--- src/rtl/float_add_seq.sv ---
// rtl/float_add_seq.sv - multi-cycle 8-bit minifloat adder (3-bit exp, 5-bit mant)
// Steps through compare, align, add and normalize with valid/ready on both sides.
`timescale 1ns/1ps
module float_add_seq (
  input  logic       clk,
  input  logic       reset,
  input  logic       in_valid,
  output logic       in_ready,
  input  logic [7:0] a_in,
  input  logic [7:0] b_in,
  output logic       out_valid,
  input  logic       out_ready,
  output logic [7:0] result,
  output logic       overflow
);

  typedef enum logic [2:0] {IDLE, CMP, ALIGN, ADD, NORM, DONE} state_t;

  state_t     state;
  logic [7:0] a_reg;
  logic [7:0] b_reg;
  logic [2:0] big_exp;
  logic [4:0] big_mant;
  logic [4:0] small_mant;
  logic [2:0] shift_cnt;
  logic [5:0] sum;

  logic       a_big;
  logic [2:0] exp_diff;

  // A wins ties so the choice is deterministic on identical operands.
  always_comb begin
    a_big    = (a_reg[7:5] > b_reg[7:5]) ||
               ((a_reg[7:5] == b_reg[7:5]) && (a_reg[4:0] >= b_reg[4:0]));
    exp_diff = a_big ? (a_reg[7:5] - b_reg[7:5]) : (b_reg[7:5] - a_reg[7:5]);
  end

  assign in_ready  = (state == IDLE);
  assign out_valid = (state == DONE);

  always_ff @(posedge clk or posedge reset) begin
    if (reset) begin
      state      <= IDLE;
      a_reg      <= 8'h00;
      b_reg      <= 8'h00;
      big_exp    <= 3'd0;
      big_mant   <= 5'd0;
      small_mant <= 5'd0;
      shift_cnt  <= 3'd0;
      sum        <= 6'd0;
      result     <= 8'h00;
      overflow   <= 1'b0;
    end else begin
      case (state)
        IDLE: begin
          if (in_valid) begin
            a_reg <= a_in;
            b_reg <= b_in;
            state <= CMP;
          end
        end
        CMP: begin
          big_exp    <= a_big ? a_reg[7:5] : b_reg[7:5];
          big_mant   <= a_big ? a_reg[4:0] : b_reg[4:0];
          small_mant <= a_big ? b_reg[4:0] : a_reg[4:0];
          // Beyond five shifts the 5-bit mantissa is already all zeros.
          shift_cnt  <= (exp_diff > 3'd5) ? 3'd5 : exp_diff;
          state      <= (exp_diff != 3'd0) ? ALIGN : ADD;
        end
        ALIGN: begin
          small_mant <= small_mant >> 1;
          shift_cnt  <= shift_cnt - 3'd1;
          if (shift_cnt == 3'd1) state <= ADD;
        end
        ADD: begin
          sum   <= {1'b0, big_mant} + {1'b0, small_mant};
          state <= NORM;
        end
        NORM: begin
          if (!sum[5]) begin
            result   <= {big_exp, sum[4:0]};
            overflow <= 1'b0;
          end else if (big_exp != 3'd7) begin
            result   <= {big_exp + 3'd1, sum[5:1]};
            overflow <= 1'b0;
          end else begin
            result   <= 8'hFF;
            overflow <= 1'b1;
          end
          state <= DONE;
        end
        DONE: begin
          if (out_ready) state <= IDLE;
        end
        default: state <= IDLE;
      endcase
    end
  end

endmodule

--- config.mk ---
export PLATFORM = asap7
export DESIGN_NAME = float_add_seq
export DESIGN_NICKNAME = d
export VERILOG_FILES = /design/src/rtl/float_add_seq.sv
export SDC_FILE = /design/constraint.sdc
export NUM_CORES = 1
export LEC_CHECK = 0
export BUFFER_PORTS_ARGS = -buffer_cell BUFx2_ASAP7_75t_R
export CAP_MARGIN = 20
export CORE_AREA = 1.5 1.5 11.2 11.4
export CORNER = TC
export CTS_CLUSTER_DIAMETER = 40
export DETAILED_ROUTE_END_ITERATION = 6
export DIE_AREA = 0 0 12.7 12.9
export HOLD_SLACK_MARGIN = 8.0
export PLACE_DENSITY = 0.74
export REMOVE_ABC_BUFFERS = 1
export SYNTH_ARGS = -nofsm -noshare
export SYNTH_HDL_FRONTEND = slang
export SYNTH_SLANG_ARGS = --single-unit
--- constraint.sdc ---
# times in ps, capacitances in fF
create_clock -name clk -period 940 [get_ports clk]
set_clock_uncertainty 10 [all_clocks]
set_input_delay 141 -clock clk [delete_from_list [all_inputs] [get_ports clk]]
set_output_delay 141 -clock clk [all_outputs]
set_load 1 [all_outputs]
# Word-level counts from Yosys, hierarchy flattened
# Index checks and enable logic that the tools add are counted.
[word_totals]
word_cells = 52
inputBits = 20
reg_bits = 50
out_inout_bits = 11
[classes]
add_sub_neg = 5
magnitude_cmp = 3
eq_ne = 11
n_reduce_logical = 7
mux = 16
[op_table]
columns = ["op", "count"]
rows = [
  ["3-bit 2-to-1 mux", 6],
  ["3-bit one-hot mux with 6 select lines", 1],
  ["8-bit 2-to-1 mux", 2],
  ["5-bit 2-to-1 mux", 2],
  ["5-bit one-hot mux with 2 select lines", 1],
  ["5-bit by 5-bit adder with 6-bit output", 1],
  ["3-bit by 1-bit equality test with 1-bit output (second input constant)", 2],
  ["3-bit by 2-bit equality test with 1-bit output (second input constant)", 2],
  ["3-bit equality test (second input constant)", 2],
  ["3-bit one-hot mux with 2 select lines", 1],
  ["3-bit subtractor", 2],
  ["5-bit greater-or-equal comparator", 1],
  ["2-bit inequality test (second input constant)", 2],
  ["3-bit by 1-bit adder with 3-bit output (second input constant)", 1],
  ["3-bit equality test", 1],
  ["3-bit > comparator", 1],
  ["3-bit > comparator (second input constant)", 1],
  ["3-bit logical NOT", 1],
  ["1-bit 2-to-1 mux", 3],
  ["3-bit inequality test (second input constant)", 1],
  ["3-bit AND reduction", 1],
  ["3-bit nonzero test", 1],
  ["3-bit by 1-bit subtractor with 3-bit output (second input constant)", 1],
  ["2-bit by 1-bit inequality test with 1-bit output (second input constant)", 1],
  ["other kinds (4)", 4],
]

# Logic depth before layout (Yosys ltp)
# Gate-level depths: netlist (run 1).
[depth]
depth_word = 7
depth_mapped = 10
ltp_nobuf = 10

# Worst setup path before layout (run 1)
# Ideal clock, no wire load.
[synth_path]
path_kind = "register -> register"
startpoint = "register b_reg[5]"
endpoint = "register big_mant[0]"
required_time_ps = 902.0
arrival_ps = 290.7
setup_slack_ps = 611.3
stages_incl_launch_ff = 10
setup_time_ps = 28.0
period_less_slack_ps = 328.7
cell_sequence = "DFFASRHQNx1 INVx1 AND2x2 FAx1 FAx1 NOR2x1 AO21x2 BUFx6f AND2x2 OAI22x1"
[synth_via]
elab_chain_cells = 4
[synth_lines]
columns = ["item", "line", "text"]
rows = [
  ["from (decl)", "21", "logic [7:0] b_reg;"],
  ["from (signal assigned)", "58", "b_reg <= b_in;"],
  ["parallel branches: the longest is 2 deep, another holds 3-bit > comparator", "n/a", ""],
  ["1-bit logical OR (*)", "33", "a_big = (a_reg[7:5] > b_reg[7:5]) ||"],
  ["5-bit 2-to-1 mux (*)", "64", "big_mant <= a_big ? a_reg[4:0] : b_reg[4:0];"],
  ["to (signal assigned)", "64", ""],
  ["to (decl)", "23", "logic [4:0] big_mant;"],
]
# Mark *: on every way between the ends.
# A chain may end at the register's enable or synchronous reset.

# Final worst setup path (run 1)
[layout_path]
startpoint = "register state[0]"
endpoint = "output in_ready"
[layout_via]
elab_chain_cells = 1
[layout_lines]
columns = ["item", "line", "text"]
rows = [
  ["from (decl)", "19", "state_t state;"],
  ["from (signal assigned)", "68", "state <= (exp_diff != 3'd0) ? ALIGN : ADD;"],
  ["3-bit logical NOT", "38", "assign in_ready = (state == IDLE);"],
  ["to (decl)", "8", "output logic in_ready,"],
]
# Every way passes these cells.

==> results of run 1 <==
routing by layer:
layer / routed length, µm / GRT usage (%)
M7: 0 / 0
M6: 0 / 0
M5: 7 / 1.03
M4: 71 / 2.30
M3: 308 / 9.69
M2: 259 / 11.7
worst max-delay path: stages, from the launching register on:
cell         delay [ps]
DFFASRHQNx1         100
AND3x1               78
BUFx2                37
final cells by class:
type	instances	area [µm²]	share of cell area, %
tie cells	50	2.19	4.61
flip-flops and latches	50	19.0	40.0
clock inverters	3	0.248	0.523
repair buffers	30	2.19	4.61
inverters	51	2.26	4.77
well taps	72	2.10	4.43
clock buffers	5	0.365	0.769
multi-input cells	174	19.1	40.3
cell families (layout without fill, tap and decap cells):
group | count (synthesis) | after routing | share of synthesized area (%)
simple gates | 63 | 63 | 13.6
buf+inv | 64 | 89 | 7.93
xor+xnor | 5 | 5 | 2.01
flops | 50 | 50 | 45.8
compound gates | 99 | 99 | 27.1
fa+ha+maj | 7 | 7 | 3.45
other cells | 1 | 50 | 0.106
power breakdown:
part / internal (µW) / total (µW) / switching (µW)
Clock: 7.01 / 28.0 / 21.0
Sequential: 110 / 144 / 34.3
Combinational: 112 / 229 / 117
synth_stat cells (2+ instances only):
library cell / number / area, µm²
FAx1: 7 / 1.43
OR4x1: 2 / 0.204
XOR2x2: 2 / 0.321
AND2x2: 15 / 1.31
OR3x1: 6 / 0.525
OA21x2: 23 / 2.35
DFFASRHQNx1: 50 / 19.0
AOI21x1: 13 / 1.52
INVx1: 50 / 2.19
AO21x1: 30 / 2.62
AND3x1: 12 / 1.05
XNOR2x1: 2 / 0.350
OR2x2: 3 / 0.262
AO22x1: 5 / 0.656
AOI22x1: 7 / 1.02
OAI22x1: 6 / 0.875
AOI221x1: 2 / 0.408
NOR2x1: 5 / 0.437
BUFx2: 11 / 0.802
NAND2x1: 17 / 1.49
OA211x2: 6 / 0.700
stage by stage:
stage	total power [µW]	setup slack, ps
after floorplan	347	605
after global placement	373	588
after detailed placement	377	584
after CTS	403	511
after global routing	420	499
final	401	513
how the worst max path moves through the flow:
stage,from,endpoint,cells after the start
2_1_floorplan,b_reg[5],shift_cnt[0],8
3_3_place_gp,state[0],in_ready,2
3_5_place_dp,state[0],in_ready,2
4_1_cts,state[0],in_ready,2
5_1_grt,state[0],in_ready,2
6_report,state[0],in_ready,2
cell usage in the layout (no fill, tap or decap), types with 2 or more instances in the layout:
| master | instances |
|---|---|
| BUFx2 | 35 |
| XNOR2x1 | 2 |
| OAI22x1 | 6 |
| INVx4 | 2 |
| AOI21x1 | 13 |
| OA21x2 | 23 |
| TIEHIx1 | 50 |
| AOI221x1 | 2 |
| FAx1 | 7 |
| OR2x2 | 3 |
| OA211x2 | 6 |
| DFFASRHQNx1 | 50 |
| INVx2 | 2 |
| OR4x1 | 2 |
| AND3x1 | 12 |
| AOI22x1 | 7 |
| INVx1 | 49 |
| AO22x1 | 5 |
| AND2x2 | 15 |
| AO21x1 | 30 |
| NAND2x1 | 17 |
| OR3x1 | 6 |
| NOR2x1 | 5 |
| XOR2x2 | 2 |
==> results.toml, run 1 <==
[outcome]
status = "completed"

[placed_design]
gp_congestion = 0.519
placedCellCount = 427
place_hpwl_um = 514
io_buffers = 30
postPlaceCellArea_um2 = 46.8

[cts]
cts_tree = "built"
cts_setup_buffers = 0
numClockSinks = 50
path_clk_slew_ps = 47
cts-buffers-inserted = 5
cts_root_buf = "BUFx2"
clk_latency_ps = 59
ctsHtreeMaxLevel = 2
clock_path_buffers = 2
cts-resized-gates = 0
ctsHoldBuffers = 0

[route]
drt_iter0_markers = 63
drc = 0
vias = 2600
wl_um = 646
via_per_inst = 5.98
drtPass1Iterations = 4
wl_per_cell_um = 1.49
drtAntennaViolNets = 0

[global_route]
grt_pass1_wl_mm = 1.12
overflow = 0
grt_usage_pct = 5.04
grt_max_degree = 51
grt_pass1_vias = 2389

[yosys]
synthDistinctLibCells = 36
synth_area_um2 = 41.4
ys_warn_count = 1
synthArstFlopShare_pct = 100
postSynthAreaPerCell_um2 = 0.143
ys_seq_area_share_pct = 45.8
synth_flop_cell = "DFFASRHQNx1"
ys_ff_latch = 50
syn-instance-count = 289

[timing]
maxSlewHeadroom_pct = 27.3
timing.final.crit_share_pct = 45.5
grt_setup_unrepaired = "no"
fin_tns_setup_ps = 0
setup_viol = 0
holdWs_ps = 45.1
slew_viol_final = 0
hold_viol_final = 0
worst_slew_pin_slew_ps = 233
min_period_ps = 427
fmax_ghz = 2.34

[worst_setup_path]
reg2reg_from = "b_reg[5]"
r2r_setup_slack_ps = 581
worst-setup-path-type = "register to primary output"
worstSetupStartpointType = "register"
end_kind = "primary output"
reg2reg_to = "shift_cnt[0]"
reg2reg_depth = 8
required_ps = 789
crit_arrival_ps = 276
critPathMaxFanout = 14

[floorplanning]
start_util_pct = 44.0
coreArea_um2 = 94.0
die_h_um = 12.9
die_width_um = 12.7
io_pins = 31
rows = 36
fp.dieArea_um2 = 164

[power]
p_per_area_mw_per_mm2 = 8460
cellLeakagePower_uw = 0.0286
max-vdd-ir-drop_v = 0.00248

[cells_and_area]
fillers = 513
post-route-util_pct = 50.4
fin_cells = 435
num_antenna_cells = 0
fin_nets = 389
area_delta_synth_final_pct = 14.6
design_area_um2 = 47.4
drive_gt1_share_pct = 26.7

[min_path]
min_path_cells = 1
hp-start = "result[0]"
hold_path.class = "register to register"
holdPathEnd = "result[0]"

[job]
max-cap-violations = 0
Power figures use the tool's default switching activity.
==> run 2, diff against run 1 <==
--- a/config.mk
+++ b/config.mk
@@ -5,15 +5,16 @@
 export SDC_FILE = /design/constraint.sdc
 export NUM_CORES = 1
 export LEC_CHECK = 0
+export ABC_AREA = 1
 export BUFFER_PORTS_ARGS = -buffer_cell BUFx2_ASAP7_75t_R
 export CAP_MARGIN = 20
-export CORE_AREA = 1.5 1.5 11.2 11.4
+export CORE_AREA = 1.5 1.5 11.5 11.7
 export CORNER = TC
 export CTS_CLUSTER_DIAMETER = 40
 export DETAILED_ROUTE_END_ITERATION = 6
-export DIE_AREA = 0 0 12.7 12.9
+export DIE_AREA = 0 0 13 13.2
 export HOLD_SLACK_MARGIN = 8.0
-export PLACE_DENSITY = 0.74
+export PLACE_DENSITY = 0.75
 export REMOVE_ABC_BUFFERS = 1
 export SYNTH_ARGS = -nofsm -noshare
 export SYNTH_HDL_FRONTEND = slang
==> constraint.sdc (replaced) <==
# times in ps, capacitances in fF
create_clock -name clk -period 345 [get_ports clk]
set_clock_uncertainty 10 [all_clocks]
set_input_delay 51.75 -clock clk [delete_from_list [all_inputs] [get_ports clk]]
set_output_delay 51.75 -clock clk [all_outputs]
set_load 1 [all_outputs]
==> run 2 against run 1 <==
Global-route usage up 0.12 points. Utilization up 2.0 points. Non-clock buffer count up 31. Sequential power rose to 2.6 times the previous value. Worst setup slack worse by 500 ps. Critical path depth up 9. First-iteration DRC count down 13%. Largest power group unchanged.
==> results.toml, run 2 <==
[outcome]
status = "completed"

[cells_and_area]
drive_gt1_share_pct = 28.7
area_delta_synth_final_pct = 20.5
final_cell_mix = "BUFx2 (51), DFFASRHQNx1 (50), TIEHIx1 (50)"
final_common_cell = "BUFx2"
num_antenna_cells = 0
fin_cells = 489
fin_nets = 441
post-route-util_pct = 52.5
fillers = 477

[cts]
cts_tree = "built"
ctsHtreeMaxLevel = 2
clock_path_buffers = 2
numClockSinks = 50
cts_root_buf = "BUFx2"
clk_latency_ps = 59
cts-buffers-inserted = 5
path_clk_slew_ps = 46

[route]
m4_length_um = 64
vias = 2819
routed.top_layer = "M5"
wl_per_cell_um = 1.44
drtPass1Iterations = 4
via_per_inst = 5.76
drtAntennaViolNets = 0
drt_iter0_markers = 55
dr_wl_m3_um = 362
wl_um = 705
drc = 0
wl_m2_um = 271

[yosys]
synthDistinctLibCells = 32
synthTopCellsByArea = "DFFASRHQNx1 (44%), AO21x1 (7.7%), NAND2x1 (6.9%), INVx1 (4.9%), OA21x2 (4.2%)"
syn-instance-count = 308
yosys-top-cells-count = "DFFASRHQNx1 (50), INVx1 (48), AO21x1 (38)"
synth_flop_cell = "DFFASRHQNx1"
ys_warn_count = 1
postSynthAreaPerCell_um2 = 0.140
yosys.area.top_type = "DFFASRHQNx1"
synth_top_area_share_pct = 43.8
synth_area_um2 = 43.2
synthArstFlopShare_pct = 100
synth_most_common_cell = "DFFASRHQNx1"
ys_seq_area_share_pct = 43.8
ys_ff_latch = 50

[timing]
setup_viol = 0
fin_tns_setup_ps = 0
fmax_ghz = 3.01
slew_viol_final = 0
worst_slew_pin_slew_ps = 213
grt_setup_unrepaired = "yes"
hold_viol_final = 0
setup_ws_ps = 13.0
holdWs_ps = 12.5
min_period_ps = 332
maxSlewHeadroom_pct = 33.3
timing.final.crit_share_pct = 96.2

[floorplanning]
start_util_pct = 43.6
coreArea_um2 = 99.3
io_pins = 31
fp.dieArea_um2 = 172
rows = 37
die_width_um = 13
die_h_um = 13.2

[worst_setup_path]
crit_arrival_ps = 366
critPathMaxFanout = 8
required_ps = 379
worstSetupStartpointType = "register"
end_kind = "register"
worst-setup-path-type = "register to register"

[global_route]
overflow = 0
grt_pass1_vias = 2618
grt_usage_pct = 5.17
grt_pass1_wl_mm = 1.19
grt_max_degree = 51

[power]
cellLeakagePower_uw = 0.0321
pwr-share-clk_pct = 7.5
comb_power_share_pct = 62.4
max-vdd-ir-drop_v = 0.00693
p_int_uw = 685
net-switching-power_uw = 545
p_per_area_mw_per_mm2 = 23600
switching_share_pct = 44.3
pwr-share-seq_pct = 30.1

[placed_design]
placedCellCount = 461
pre_cts_slack_ps = 17.5
gp_congestion = 0.525
io_buffers = 30
place_hpwl_um = 555

[min_path]
hold_path.class = "input port to register"

[job]
max-cap-violations = 0
run 2: cell types whose count changed after synthesis, moves of 4 or more:
cell     delta
OA211x2     -4
INVx2       +5
OAI21x1     +6
NOR2x1     +12
NOR2x2      +5
NAND2x1    +17
AO21x1      +8
OR3x1       -5
AND3x1      +4
AND2x2      -8
AOI21x1     -8
OA21x2      -5
run 2: repair_timing:
action	4_1_cts	5_1_grt
resized for setup	0	1
hold endpoints to repair	16	0
endpoints found under the setup margin	0	2
hold buffers	16	0
setup buffers	0	3
run 2: cells by family (layout without fill, tap and decap cells):
logic type / count (synthesis) / after routing / share of synthesized area (%)
AND/OR/NAND/NOR: 86 / 86 / 19.1
XOR/XNOR: 10 / 10 / 3.78
other: 1 / 50 / 0.101
buffers and inverters: 65 / 123 / 8.02
adder cells (fa/ha/maj): 7 / 7 / 3.30
flip-flops: 50 / 50 / 43.8
AO/OA/AOI/OAI: 89 / 89 / 21.8
run 2: critical path, stage by stage, from the launching register on:
cell         delay [ps]
DFFASRHQNx1          67
INVx1                16
NOR2x1               16
FAx1                 26
FAx1                 37
INVx1                17
NAND2x1              18
OAI21x1              26
BUFx6f               30
OAI21x1              13
AO21x1               19
OA21x2               21
run 2: cell type report:
class | count | area (µm²) | area share, %
multi-input cells | 192 | 20.8 | 39.9
tie cells | 50 | 2.19 | 4.20
clock buffers | 7 | 0.744 | 1.43
flip-flops and latches | 50 | 19.0 | 36.4
inverters | 54 | 2.46 | 4.73
well taps | 74 | 2.16 | 4.14
clock inverters | 1 | 0.0875 | 0.168
repair buffers | 61 | 4.72 | 9.07
run 2: through the flow:
step | power [µW] | cell area [µm²]
final | 1230 | 52.1
after global routing | 1280 | 52.1
after CTS | 1220 | 51.7
after detailed placement | 1130 | 49.7
after global placement | 1110 | 49.7
after floorplan | 1000 | 44.4
run 2: path summary, 6_finish.rpt:
check / cells past startpoint / end / slack [ps] / from
setup / recovery: 11 / big_mant[1] / 13 / a_reg[5]
hold / removal: 3 / b_reg[1] / 13 / b_in[1]
setup reg to reg: 11 / big_mant[1] / 13 / a_reg[5]
hold reg to reg: 1 / result[6] / 43 / result[6]
max in group asynchronous: 2 / big_mant[4] / 251 / reset
min in group asynchronous: 2 / state[0] / 25 / reset
run 2: metal layers:
layer  GRT usage [%]  vias to the layer above
M1                 -                     1138
M4              2.14                       12
M6                 0                        0
M7                 0                        -
M5             0.888                        0
M3              10.9                      106
M2              11.1                     1563
run 2: power groups by stage:
stage / clock network [µW] / registers (µW) / logic [µW]
after floorplan: 0 / 377 / 623
after global placement: 0 / 376 / 737
after detailed placement: 0 / 378 / 749
after CTS: 94.2 / 371 / 753
after global routing: 98.7 / 376 / 808
final: 92.6 / 370 / 768
==> run 3, diff against run 2 <==
==> constraint.sdc (replaced) <==
# times in ps, capacitances in fF
create_clock -name clk -period 345 [get_ports clk]
set_clock_uncertainty 10 [all_clocks]
set_input_delay 51.75 -clock clk [delete_from_list [all_inputs] [get_ports clk]]
set_output_delay 51.75 -clock clk [all_outputs]
set_load 10 [all_outputs]
==> run 3 against run 2 <==
Flip-flop and latch count unchanged. Global-route usage is 0.21 points higher. First-iteration DRC count grew 42%. Critical path type unchanged. Maximum frequency decreased by 1.0%. Register-to-register slack got worse by 3 ps. Die area unchanged. Final area shrank 0.48%.
==> results.toml, run 3 (synthesized netlist as in run 2, its figures left out) <==
[outcome]
status = "completed"

[route]
wl_um = 706
drtPass1Iterations = 2
wl_per_cell_um = 1.44
drc = 0
drtAntennaViolNets = 0
drt_iter0_markers = 78
m4_length_um = 70
via_per_inst = 5.74
dr_wl_m3_um = 357
wl_m2_um = 269
vias = 2805

[floorplanning]
fp.dieArea_um2 = 172
start_util_pct = 43.6
rows = 37
die_h_um = 13.2
die_width_um = 13
io_pins = 31
coreArea_um2 = 99.3

[min_path]
hold_path.class = "input port to register"
min_path_cells = 3
holdPathEnd = "b_reg[0]"
hp-start = "b_in[0]"

[power]
max-vdd-ir-drop_v = 0.00694
pwr-share-clk_pct = 5.9
switching_share_pct = 47.6
cellLeakagePower_uw = 0.0318
comb_power_share_pct = 64.9
pwr-share-seq_pct = 29.2
p_int_uw = 664
net-switching-power_uw = 604
p_per_area_mw_per_mm2 = 24500

[placed_design]
io_buffers = 30
pre_cts_slack_ps = 16.5
place_hpwl_um = 558
gp_congestion = 0.527

[global_route]
grt_usage_pct = 5.37
grt_max_degree = 51
grt_pass1_wl_mm = 1.25
overflow = 0
grt_pass1_vias = 2765

[timing]
holdWs_ps = 14.5
setup_ws_ps = 9.52
min_period_ps = 335
maxSlewHeadroom_pct = 35.0
fin_tns_setup_ps = 0
timing.final.crit_share_pct = 97.2
worst_slew_pin_slew_ps = 208
fmax_ghz = 2.98
slew_viol_final = 0
grt_setup_unrepaired = "yes"
hold_viol_final = 0
setup_viol = 0

[cts]
ctsHtreeMaxLevel = 2
cts_root_buf = "BUFx2"
cts_tree = "built"
cts-buffers-inserted = 5
path_clk_slew_ps = 43
numClockSinks = 50
clock_path_buffers = 2
clk_latency_ps = 58
cts-resized-gates = 0

[cells_and_area]
area_delta_synth_final_pct = 19.9
final_cell_mix = "BUFx2 (53), DFFASRHQNx1 (50), TIEHIx1 (50)"
final_common_cell = "BUFx2"
post-route-util_pct = 52.2
drive_gt1_share_pct = 28.7
fin_nets = 441
fillers = 516
num_antenna_cells = 0

[worst_setup_path]
reg2reg_depth = 11
required_ps = 378
reg2reg_to = "big_mant[1]"
reg2reg_from = "a_reg[5]"
worstSetupStartpointType = "register"
crit_arrival_ps = 368
worst-setup-path-type = "register to register"
r2r_setup_slack_ps = 10
critPathMaxFanout = 16
end_kind = "register"

[job]
max-cap-violations = 0
[run 3: what timing repair did]
| action | CTS | global route |
|---|---|---|
| setup buffers | 0 | 4 |
| endpoints found under the hold margin | 16 | 0 |
| hold buffers | 16 | 0 |
| setup endpoints to repair | 0 | 3 |
[run 3: power groups by stage]
stage          registers [µW]  clock network [µW]  logic (µW)
4_1_cts                   371                75.8         818
3_5_place_dp              378                   0         814
6_report                  370                74.8         823
2_1_floorplan             377                   0         688
3_3_place_gp              376                   0         802
5_1_grt                   377                80.6         868
[run 3: worst max-delay path by stage]
stage,cells after the start,slack (ps),to,from
6_report,11,10,big_mant[1],a_reg[5]
5_1_grt,10,-8,sum[4],small_mant[0]
4_1_cts,10,8,sum[4],small_mant[0]
3_5_place_dp,10,17,sum[4],small_mant[0]
3_3_place_gp,11,23,big_mant[1],a_reg[5]
2_1_floorplan,11,-44,shift_cnt[2],a_reg[5]
[run 3: final cells by class]
type | count | area (µm²) | area share, %
tie | 50 | 2.19 | 4.22
clock buffer | 7 | 0.510 | 0.984
timing repair buffer | 61 | 4.72 | 9.11
multi-input combinational | 192 | 20.8 | 40.1
clock inverter | 1 | 0.0729 | 0.141
inverter | 54 | 2.46 | 4.75
sequential | 50 | 19.0 | 36.6
tap | 74 | 2.16 | 4.16
[run 3: routing by layer]
metal | track usage [%] | vias up | share of wire [%]
M7 | 0 | - | 0
M2 | 12.1 | 1557 | 38
M5 | 1.01 | 0 | 1.3
M3 | 11.0 | 101 | 51
M6 | 0 | 0 | 0
M1 | - | 1137 | -
M4 | 2.14 | 10 | 9.9
[run 3: critical path, stage by stage (launching register included)]
cell	delay, ps
DFFASRHQNx1	67
INVx1	16
NOR2x1	16
FAx1	26
FAx1	34
INVx1	17
NAND2x1	18
OAI21x1	26
BUFx6f	34
OAI21x1	14
AO21x1	19
OA21x2	21
[run 3: stage by stage]
stage | total power, µW | cells | instance area (µm²)
2_1_floorplan | 1070 | 346 | 44.4
3_3_place_gp | 1180 | 461 | 49.7
3_5_place_dp | 1190 | 461 | 49.7
4_1_cts | 1270 | 485 | 51.5
5_1_grt | 1320 | 489 | 51.8
6_report | 1270 | 489 | 51.8
